## src/rtl/cpu_types_pkg.sv

```systemverilog
// Shared CPU types: word width, RAM handshake states and memory arbiter FSM states.
package cpu_types_pkg;

    typedef logic [31:0] word_t;

    typedef enum logic [1:0] {
        FREE   = 2'd0,
        BUSY   = 2'd1,
        ACCESS = 2'd2,
        ERROR  = 2'd3
    } ramstate_t;

    typedef enum logic [1:0] {
        IDLE,
        IGNT,
        DGNT
    } arb_state_t;

    localparam word_t ERR_LOAD = 32'h0;

endpackage

```

## src/rtl/memory_arbiter.sv

```systemverilog
// Single-port RAM arbiter for instruction fetch and data memory; data wins ties.
// Optional fetch anti-starvation streak counter is compiled in with ARB_FAIRNESS_EN.
module memory_arbiter
    import cpu_types_pkg::*;
#(
    parameter int unsigned MAX_DSTREAK = 4
) (
    input  logic      CLK,
    input  logic      RST,
    input  logic      iREN,
    input  word_t     iaddr,
    output logic      iwait,
    output word_t     iload,
    input  logic      dREN,
    input  logic      dWEN,
    input  word_t     daddr,
    input  word_t     dstore,
    output logic      dwait,
    output word_t     dload,
    output logic      ramREN,
    output logic      ramWEN,
    output word_t     ramaddr,
    output word_t     ramstore,
    input  word_t     ramload,
    input  ramstate_t ramstate,
    output logic      memerr
);

    arb_state_t state_q;
    logic       ren_q;
    logic       wen_q;
    word_t      addr_q;
    word_t      store_q;
    logic       memerr_q;

    logic dreq;
    logic done;
    logic fair_pick_i;
    logic grant_d;
    logic grant_i;

    assign dreq = dREN | dWEN;
    assign done = (ramstate == ACCESS) || (ramstate == ERROR);

    assign grant_d = (state_q == IDLE) && dreq && !fair_pick_i;
    assign grant_i = (state_q == IDLE) && !grant_d && iREN;

`ifdef ARB_FAIRNESS_EN
    localparam logic [2:0] STREAK_LIM = 3'((MAX_DSTREAK > 7) ? 7 : MAX_DSTREAK);

    logic [2:0] streak_q;

    assign fair_pick_i = iREN && (streak_q >= STREAK_LIM);

    always_ff @(posedge CLK) begin
        if (RST || !iREN) begin
            streak_q <= '0;
        end else if (grant_i) begin
            streak_q <= '0;
        end else if (grant_d && (streak_q != 3'd7)) begin
            streak_q <= streak_q + 3'd1;
        end
    end
`else
    logic [31:0] unused_max_dstreak;

    assign fair_pick_i        = 1'b0;
    assign unused_max_dstreak = 32'(MAX_DSTREAK);
`endif

    always_ff @(posedge CLK) begin
        if (RST) begin
            state_q  <= IDLE;
            ren_q    <= 1'b0;
            wen_q    <= 1'b0;
            addr_q   <= '0;
            store_q  <= '0;
            memerr_q <= 1'b0;
        end else begin
            case (state_q)
                IDLE: begin
                    if (grant_d) begin
                        state_q <= DGNT;
                        ren_q   <= dREN;
                        wen_q   <= dWEN;
                        addr_q  <= daddr;
                        store_q <= dstore;
                    end else if (grant_i) begin
                        state_q <= IGNT;
                        ren_q   <= 1'b1;
                        wen_q   <= 1'b0;
                        addr_q  <= iaddr;
                        store_q <= '0;
                    end
                end
                IGNT, DGNT: begin
                    // A dropped data request still completes; only a fetch can be flushed.
                    if (done || ((state_q == IGNT) && !iREN)) begin
                        state_q <= IDLE;
                        ren_q   <= 1'b0;
                        wen_q   <= 1'b0;
                        addr_q  <= '0;
                        store_q <= '0;
                        if (ramstate == ERROR) begin
                            memerr_q <= 1'b1;
                        end
                    end
                end
                default: begin
                    state_q <= IDLE;
                    ren_q   <= 1'b0;
                    wen_q   <= 1'b0;
                    addr_q  <= '0;
                    store_q <= '0;
                end
            endcase
        end
    end

    assign iwait = iREN && !((state_q == IGNT) && done);
    assign dwait = dreq && !((state_q == DGNT) && done);

    assign iload = ((state_q == IGNT) && (ramstate == ACCESS)) ? ramload : ERR_LOAD;
    assign dload = ((state_q == DGNT) && (ramstate == ACCESS)) ? ramload : ERR_LOAD;

    assign ramREN   = ren_q;
    assign ramWEN   = wen_q;
    assign ramaddr  = addr_q;
    assign ramstore = store_q;
    assign memerr   = memerr_q;

endmodule

```

## config.mk

```make
export PLATFORM = ihp-sg13g2
export DESIGN_NAME = memory_arbiter
export DESIGN_NICKNAME = d
export VERILOG_FILES = /design/src/rtl/cpu_types_pkg.sv /design/src/rtl/memory_arbiter.sv
export SDC_FILE = /design/constraint.sdc
export NUM_CORES = 1
export LEC_CHECK = 0
export BUFFER_PORTS_ARGS = -buffer_cell sg13g2_buf_2
export CAP_MARGIN = 25
export CELL_PAD_IN_SITES_DETAIL_PLACEMENT = 1
export CELL_PAD_IN_SITES_GLOBAL_PLACEMENT = 2
export CORE_MARGIN = 20
export CORE_UTILIZATION = 29
export DETAILED_ROUTE_END_ITERATION = 7
export HOLD_SLACK_MARGIN = 0.02
export PLACE_DENSITY = 0.91
export SETUP_SLACK_MARGIN = 0.2
export SLEW_MARGIN = 30
export SYNTH_ARGS = -nofsm -noshare
export SYNTH_HDL_FRONTEND = slang
export SYNTH_SLANG_ARGS = --single-unit
```

## constraint.sdc

```tcl
create_clock -name CLK -period 2.4 [get_ports CLK]
set_input_delay 0.12 -clock CLK [delete_from_list [all_inputs] [get_ports CLK]]
set_output_delay 0.12 -clock CLK [all_outputs]
set_load 0.02 [all_outputs]
```

==> results of run 1 <==
## through the flow
step	cell area, um^2	instances
3_3_place_gp	9870	804
3_5_place_dp	9870	804
6_report	11200	865
4_1_cts	11200	865
5_1_grt	11200	865
2_1_floorplan	7840	532
## layout by cell type (no fill, tap or decap)
cell           instances
dfrbpq_1              69
nor4_1                 1
mux2_1                33
nor2b_1               34
nand2b_1               2
or3_1                  1
inv_1                 50
buf_16                16
nand3b_1               1
or4_1                  1
buf_1                 41
nor2_1                 2
nor3_1                 1
mux2_2                 1
a21oi_2                1
buf_2                267
or2_1                  1
and2_1                64
tiehi                 69
buf_8                  1
dlygate4sd3_1         33
nand2b_2               1
nor2_2                 4
nand3_1                1
o21ai_1               35
a21oi_1               36
nand2_1               99
## kinds of logic after synthesis
family          synth area share [%]
simple gates                    24.2
buf+inv                         12.3
compound gates                  8.97
flops                           46.0
mux                             8.43
other cells                   0.0988
## final cells by class
class,instances,area share [%]
Sequential cell,69,30.1
Clock inverter,11,0.534
Tie cell,69,4.47
Multi-Input combinational cell,319,27.2
Inverter,39,1.89
Clock buffer,17,6.68
Timing Repair Buffer,341,29.1
## registers in the layout, indices dropped and copies added (netlist names)
signal,cells
state_q,2
ramREN,1
memerr,1
ramstore,32
ramWEN,1
ramaddr,32
## worst reg2reg max path: stages, from the launching register on
cell,delay (ps)
dfrbpq_1,250
or4_1,140
a21oi_2,70
o21ai_1,370
buf_1,260
buf_1,220
o21ai_1,100
## power groups by stage
stage / Clock (mW) / Combinational, mW / Sequential [mW]
2_1_floorplan: 0 / 0.234 / 1.74
3_5_place_dp: 0 / 0.432 / 1.70
3_3_place_gp: 0 / 0.423 / 1.70
4_1_cts: 1.46 / 0.467 / 1.69
6_report: 1.43 / 0.467 / 1.69
5_1_grt: 1.51 / 0.510 / 1.69
## timing repair
item	4_1_cts	5_1_grt
setup buffers	0	0
hold endpoints to repair	33	0
hold buffers	33	0
resized for setup	0	0
endpoints found under the setup margin	0	0
## cells in the mapped netlist
cell type / instances
buf_8: 8
and2_1: 64
tiehi: 1
mux2_2: 1
nor3_1: 1
nand3_1: 1
nor2_2: 4
a21oi_1: 36
nand2b_1: 2
buf_1: 7
o21ai_1: 35
a21oi_2: 1
nor2b_1: 34
or3_1: 1
nand2b_2: 1
buf_2: 13
or2_1: 1
nand2_1: 99
buf_16: 7
or4_1: 1
nor2_1: 2
inv_1: 39
nor4_1: 1
nand3b_1: 1
buf_4: 1
mux2_1: 33
dfrbpq_1: 69
## final timing paths
kind / from / end / slack [ps] / cells past startpoint
min: dWEN / ramWEN / 30 / 3
max reg2reg: state_q[0] / ramstore[18] / 860 / 6
min reg2reg: memerr / memerr / 290 / 2
max: ramstate[0] / iload[28] / 790 / 8
## routing by layer
metal	vias to the layer above	wire length (um)	part of all wire (%)
Metal5	-	0	0
Metal1	2232	-	-
Metal3	47	10900	43
Metal2	1865	13800	55
Metal4	0	437	1.7
==> reports/summary.txt, run 1 <==
Die Width: 199 um
DRT antenna net count: 0
WP data required: 2280 ps
RSZ-0062 raised after global routing: false
Site Rows: 41
Worst Path Arrival: 1490 ps
status: finished with violations
Lkg Pwr: 829 nW
fin nets: 991
post-DP HPWL: 20200 um
ranking of synthesized cells by area: dfrbpq_1 (46%), nand2_1 (9.8%), mux2_1 (8.2%)
CP max stage cell: dlygate4sd3_1
Hold Fails Final Rpt: 0
DR iter-0 viols: 163
failing checks: fanout limit
area grow syn2layout: 52.7%
CTS Sinks: 69
internal power: 2.89 mW
clock latency on the worst-skew pair: 290 ps
Switching Fraction: 19.2%
CP endpoint kind: output port
Placer Congestion: 0.589
WHS: 27.4 ps
Distinct cells, synth: 27
First-pass DRT Iterations: 5
sequential share of the synthesized area: 46.0%
power share of the combinational group: 13.1%
Max rail drop VDD: 8.46 mV
Max Slew Vio Count: 0
Final WS setup: 791 ps
Top Ports: 268
Setup CP Type: primary input to output port
# DRC: 0
dpl ws: 828 ps
min Tclk post-route: 1610 ps
total power: 3.58 mW
Storage cell area: 3380 um^2
Vias/cell: 4.79
Top delay family on crit path: buffers and inverters
critical-path cell list: dlygate4sd3_1 > buf_2 > nand2b_1 > nor2_1 > buf_1 > buf_1 > and2_1 > buf_2
Tightest Pin Transition: 446 ps
first-pass GRT wire length: 35700 um
syn_area_per_cell: 15.8 um^2
Critical Path Max Stage Delay: 370 ps
Syn Inst Count: 464
DIE AREA: 39700 um^2
Syn. warnings: 1
Switch Pwr: 0.686 mW
Yosys reg bits: 69
CTS tree: done
CTS root buf: buf_8
CTS H-tree depth: 4
Critical Path Fanout Max: 8
number of buffers created by CTS: 17
WL per Instance: 29.1 um
post-synth top area share: 46.0%
gr ovfl total: 0
gr busiest metal: Metal2
fin crit share: 67.0%
multi-input combinational cell area: 3050 um^2
routed vias: 4144
initial antenna violation count: 0
Clk network pwr share: 39.8%
Buf/Inv on CP: 5
FMAX: 621 MHz
largest net degree at the start of global routing: 17
top cell type by total area after synthesis: dfrbpq_1
routed wire length: 25200 um
Std-Cell Core Area: 24600 um^2
part of the power in registers: 47.1%
final core occ: 45.5%
share of layout cells above drive strength 1: 33.6%
Initial Util: 29.8%
clock skew: 5.85 ps
vias in the first global route: 4511
GRT Metal2 Usage: 21.2%
fillers: 1805
clk slew on worst S/H paths: 30 ps
Synth Cell Area: 7340 um^2
num tapcells: 0
max cap viols: 0
Die Y: 199 um
max-fanout violation count: 1
Port Buffers: 267
Relative slew margins: 82.2%
critical path startpoint category: primary input
clk buf depth: 2
TNS Setup: 0 ps
HP Class: primary input to register
GRT Total Usage: 8.25%
final setup fails: 0
P per Cell Area: 319 nW/um^2
Metal3 usage: 12.6%
diode count: 0
GR Util Metal4: 0.226%
No activity file was read; power rests on OpenSTA's default activity.
==> inputs of run 2 (changes only) <==
--- a/config.mk
+++ b/config.mk
@@ -10,10 +10,10 @@
 export CELL_PAD_IN_SITES_DETAIL_PLACEMENT = 1
 export CELL_PAD_IN_SITES_GLOBAL_PLACEMENT = 2
 export CORE_MARGIN = 20
-export CORE_UTILIZATION = 29
+export CORE_UTILIZATION = 24
 export DETAILED_ROUTE_END_ITERATION = 7
 export HOLD_SLACK_MARGIN = 0.02
-export PLACE_DENSITY = 0.91
+export PLACE_DENSITY = 0.81
 export SETUP_SLACK_MARGIN = 0.2
 export SLEW_MARGIN = 30
 export SYNTH_ARGS = -nofsm -noshare
==> constraint.sdc (replaced) <==
create_clock -name CLK -period 1.4 [get_ports CLK]
set_input_delay 0.07 -clock CLK [delete_from_list [all_inputs] [get_ports CLK]]
set_output_delay 0.07 -clock CLK [all_outputs]
set_load 0.02 [all_outputs]
==> reports/summary.txt, run 2 (synthesis gave the netlist of run 1 again) <==
final instance area: 12200 um^2 (+8.9%)
DIE AREA: 46200 um^2 (+16%)
clock latency on the worst-skew pair: 290 ps (about the same)
max-fanout violation count: 1 (unchanged)
CTS tree: done
critical-path cell list: nand2b_1 > buf_1 > buf_1 > buf_1 > buf_1 > buf_1 > buf_1 > buf_1 > buf_1 > buf_1 > nand2_2 > nand3_1 > a21oi_1
part of the power in registers: 46.5% (-0.6 points)
Max rail drop VDD: 4.38 mV (-48%)
final core occ: 41.1% (-4.5 points)
diode count: 0 (unchanged)
most used cell along the critical path: buf_1
Die Width: 215 um (+7.9%)
total power: 6.21 mW (+73%)
DR iter-0 viols: 155 (-4.9%)
P per Cell Area: 508 nW/um^2 (+59%)
TNS Setup: 0 ps (unchanged)
first-pass GRT wire length: 34800 um (-2.5%)
failing checks: fanout limit
HP Class: primary input to register
post-DP HPWL: 19800 um (-1.7%)
internal power: 5.01 mW (+73%)
initial antenna violation count: 0 (unchanged)
share of layout cells above drive strength 1: 36.2% (+2.6 points)
max cap viols: 0 (unchanged)
CP endpoint kind: register
DRT antenna net count: 0 (unchanged)
dpl ws: 180 ps (-649 ps)
Worst Path Arrival: 1370 ps (-120 ps)
Port Buffers: 267 (unchanged)
clock skew: 5.52 ps (-0.336 ps)
routed wire length: 24700 um (-1.9%)
Switch Pwr: 1.19 mW (+74%)
WP data required: 1570 ps (-710 ps)
Cell Count, Final, Fillers Out: 903 (+4.4%)
Post-DP Area: 10100 um^2 (+1.9%)
Max Slew Vio Count: 0 (unchanged)
commonest non-fill, non-tap cell in the layout: buf_2
WHS: 45.9 ps (+18.5 ps)
Critical Path Max Stage Delay: 190 ps (-180 ps)
Hold Fails Final Rpt: 0 (unchanged)
largest net degree at the start of global routing: 17 (unchanged)
number of buffers created by CTS: 17 (unchanged)
power share of the combinational group: 13.9% (+0.8 points)
Die Y: 215 um (+7.9%)
fin crit share: 85.8%
GR Util Metal4: 0% (-0.23 points)
WL per Instance: 27.3 um (-6.1%)
CTS H-tree depth: 4 (unchanged)
gr ovfl total: 0 (unchanged)
Storage cell area: 3380 um^2 (+0.11%)
area grow syn2layout: 66.3%
fillers: 2168 (+20%)
Final WS setup: 198 ps (-593 ps)
FMAX: 832 MHz
Site Rows: 45 (+9.8%)
fin nets: 1029 (+3.8%)
CP max stage cell: dfrbpq_2
Placer Congestion: 0.559 (-5.2%)
min Tclk post-route: 1200 ps
First-pass DRT Iterations: 4 (-1)
Vias/cell: 4.66 (-2.7%)
Initial Util: 24.7% (-5.1 points)
vias in the first global route: 4733 (+4.9%)
critical path startpoint category: register
CTS root buf: buf_8
status: finished with violations
Lkg Pwr: 1110 nW (+34%)
# DRC: 0 (unchanged)
GRT Total Usage: 6.87% (-1.4 points)
Critical Path Fanout Max: 4 (-4)
final setup fails: 0 (unchanged)
Clk network pwr share: 39.6% (-0.2 points)
clk slew on worst S/H paths: 30 ps (about the same)
Relative slew margins: 90.7% (+8.5 points)
RSZ-0062 raised after global routing: true
clk buf depth: 2 (unchanged)
Setup CP Type: register to register
num tapcells: 0 (unchanged)
Metal3 usage: 11.1% (-1.5 points)
Top Ports: 268 (unchanged)
Std-Cell Core Area: 29700 um^2 (+21%)
gr busiest metal: Metal2
CTS Sinks: 69 (unchanged)
GRT Metal2 Usage: 17.0% (-4.1 points)
multi-input combinational cell area: 3060 um^2 (+0.24%)
Tightest Pin Transition: 232 ps (-214 ps)
Switching Fraction: 19.2% (+0.065 points)
placed cells: 820 (+2.0%)
highest-count cells in the layout ignoring fill and taps: buf_2 (256), nand2_1 (98), tiehi (69)
routed vias: 4211 (+1.6%)
-- run 2: cell type report --
type	instances	share of cell area, %
clock inverters	11	0.490
tie cells	69	4.10
repair buffers	379	34.7
flip-flops and latches	69	27.7
inverters	39	1.74
clock buffers	17	6.14
multi-input cells	319	25.1
-- run 2: path summary, 6_finish.rpt --
kind	startpoint	to	slack, ps	depth (start not counted)
worst max-delay path	state_q[1]	memerr	200	13
worst min-delay path	ramstate[1]	memerr	50	3
worst max register to register	state_q[1]	memerr	200	13
worst min register to register	ramstore[5]	ramstore[5]	300	2
-- run 2: power groups by stage --
stage	Combinational, mW	Sequential, mW	Clock (mW)
global placement	0.753	2.91	0
CTS	0.834	2.89	2.51
detailed placement	0.759	2.91	0
global route	0.937	2.90	2.59
finish	0.861	2.89	2.46
floorplan	0.402	2.97	0
-- run 2: critical path, delay by kind of cell (launching register included) --
kind | cells | cell delay, ps
AO/OA/AOI/OAI | 1 | 80
buffers and inverters | 9 | 570
flip-flops | 1 | 190
AND/OR/NAND/NOR | 3 | 230
-- run 2: timing repair --
item | CTS | global route
pin swaps | 2 | 30
hold buffers | 35 | 0
endpoints found under the hold margin | 35 | 0
setup buffers | 16 | 4
gates cloned | 0 | 0
resized for setup | 10 | 52
setup endpoints to repair | 76 | 108
-- run 2: per-layer routing --
layer   routed length, um  vias to the layer above
Metal5                  0                        -
Metal4                107                        0
Metal3              11000                       20
Metal2              13600                     1875
Metal1                  -                     2316
==> inputs of run 3 (changes only) <==
--- a/config.mk
+++ b/config.mk
@@ -5,6 +5,7 @@
 export SDC_FILE = /design/constraint.sdc
 export NUM_CORES = 1
 export LEC_CHECK = 0
+export ABC_CLOCK_PERIOD_IN_PS = 1400
 export BUFFER_PORTS_ARGS = -buffer_cell sg13g2_buf_2
 export CAP_MARGIN = 25
 export CELL_PAD_IN_SITES_DETAIL_PLACEMENT = 1
@@ -14,7 +15,7 @@
 export DETAILED_ROUTE_END_ITERATION = 7
 export HOLD_SLACK_MARGIN = 0.02
 export PLACE_DENSITY = 0.81
-export SETUP_SLACK_MARGIN = 0.2
+export SETUP_SLACK_MARGIN = 0.4
 export SLEW_MARGIN = 30
 export SYNTH_ARGS = -nofsm -noshare
 export SYNTH_HDL_FRONTEND = slang
==> reports/summary.txt, run 3 (synthesis gave the netlist of run 1 again) <==
status: finished with violations
failing checks: fanout limit
Site Rows: 45 (unchanged)
largest net degree at the start of global routing: 17 (unchanged)
Post-DP Area: 10000 um^2 (-0.16%)
Vias/cell: 4.74 (+1.6%)
Lkg Pwr: 1090 nW (-2.2%)
clock skew: 7.69 ps (+2.17 ps)
fin crit share: 82.8% (-3.1 points)
highest-count cells in the layout ignoring fill and taps: buf_2 (213), nand2_1 (97), buf_8 (76)
post-DP HPWL: 20200 um (+1.7%)
clock latency on the worst-skew pair: 300 ps (about the same)
placed cells: 817 (-0.37%)
fin nets: 1033 (+0.39%)
max-fanout violation count: 1 (unchanged)
Hold Fails Final Rpt: 0 (unchanged)
area grow syn2layout: 79.1%
Placer Congestion: 0.548 (-1.9%)
Max rail drop VDD: 10.3 mV (+130%)
initial antenna violation count: 0 (unchanged)
share of layout cells above drive strength 1: 39.4% (+3.2 points)
clk slew on worst S/H paths: 30 ps (about the same)
FMAX: 863 MHz (+3.7%)
first-pass GRT wire length: 36700 um (+5.3%)
worst r2r path cells: 12 (-1)
final instance area: 13100 um^2 (+7.7%)
max cap viols: 0 (unchanged)
CTS tree: done
clk buf depth: 2 (unchanged)
Die Y: 215 um (unchanged)
HP Class: primary input to register
TNS Setup: 0 ps (unchanged)
Top Ports: 268 (unchanged)
Cell Count, Final, Fillers Out: 911 (+0.89%)
Relative slew margins: 92.0% (+1.2 points)
Port Buffers: 267 (unchanged)
CP endpoint kind: register
CTS root buf: buf_8
routed wire length: 26300 um (+6.6%)
DRT antenna net count: 0 (unchanged)
P per Cell Area: 485 nW/um^2 (-4.7%)
GRT Total Usage: 7.38% (+0.51 points)
WP data required: 1570 ps (about the same)
Std-Cell Core Area: 29700 um^2 (unchanged)
total power: 6.37 mW (+2.7%)
commonest non-fill, non-tap cell in the layout: buf_2
Die Width: 215 um (unchanged)
fillers: 2080 (-4.1%)
Reg-to-Reg Start: state_q[1]
RSZ-0062 raised after global routing: true
gr ovfl total: 0 (unchanged)
Critical Path Fanout Max: 4 (unchanged)
Worst Path Arrival: 1330 ps (-40 ps)
crit path to: memerr
Setup CP Type: register to register
number of buffers created by CTS: 17 (unchanged)
final core occ: 44.2% (+3.2 points)
routed vias: 4316 (+2.5%)
FF-to-FF End: memerr
DIE AREA: 46200 um^2 (unchanged)
DR iter-0 viols: 170 (+9.7%)
critical path startpoint category: register
final setup fails: 0 (unchanged)
WL per Instance: 28.9 um (+5.7%)
vias in the first global route: 4777 (+0.93%)
CTS Sinks: 69 (unchanged)
# DRC: 0 (unchanged)
diode count: 0 (unchanged)
CTS H-tree depth: 4 (unchanged)
num tapcells: 0 (unchanged)
First-pass DRT Iterations: 4 (unchanged)
reg2reg setup slack: 240 ps (+40 ps)
Tightest Pin Transition: 201 ps (-30.8 ps)
Crit. Startpoint: state_q[1]
min Tclk post-route: 1160 ps (-42.9 ps)
Initial Util: 24.7% (unchanged)
Max Slew Vio Count: 0 (unchanged)
==> run 3: layout make-up <==
cell class	instances	area (um^2)	share of cell area (%)
Multi-Input combinational cell	319	3110	23.7
Inverter	39	214	1.63
Timing Repair Buffer	383	5100	38.8
Tie cell	69	501	3.81
Clock buffer	21	778	5.92
Sequential cell	69	3380	25.7
Clock inverter	11	59.9	0.455
==> run 3: worst max-delay path, cell delays in order, from the launching register on <==
cell      delay (ps)
dfrbpq_2         200
nand2b_2         120
buf_1             70
buf_1             60
buf_1             70
buf_1             60
buf_1             70
buf_1             70
buf_1             70
buf_1             70
nand2_1           30
nand3_1           60
a21oi_1           80
==> run 3: timing repair <==
action / CTS / global route
endpoints found under the setup margin: 131 / 133
gates resized for setup: 95 / 50
setup buffers: 24 / 2
pin swaps: 61 / 14
hold endpoints to repair: 35 / 0
hold buffers: 36 / 0
==> run 3: where the power goes <==
| group | switching (mW) | internal (mW) | total (mW) |
|---|---|---|---|
| logic | 0.439 | 0.518 | 0.957 |
| registers | 0.0441 | 2.84 | 2.89 |
| clock network | 0.762 | 1.77 | 2.53 |
| total | 1.25 | 5.13 | 6.37 |
==> run 3: per-layer routing <==
layer / wire length [um] / GRT usage, %
Metal4: 210 / 0.116
Metal3: 10700 / 10.8
Metal5: 0 / 0
Metal2: 15400 / 19.6
==> run 3: worst min path at each step <==
stage / cells after the start / end / startpoint / slack, ps
finish: 4 / ramaddr[28] / iaddr[28] / 50
CTS: 4 / ramaddr[28] / iaddr[28] / 30
detailed placement: 3 / ramstore[19] / dstore[19] / 240
floorplan: 2 / ramWEN / dWEN / 170
global placement: 3 / ramstore[31] / dstore[31] / 230
global route: 4 / ramaddr[20] / iaddr[20] / 40
==> run 3: through the flow <==
stage	hold WS (ps)	setup WS, ps
after floorplan	166	423
after global placement	231	140
after detailed placement	236	54.1
after CTS	32.7	259
after global routing	41.5	176
final	49.7	241
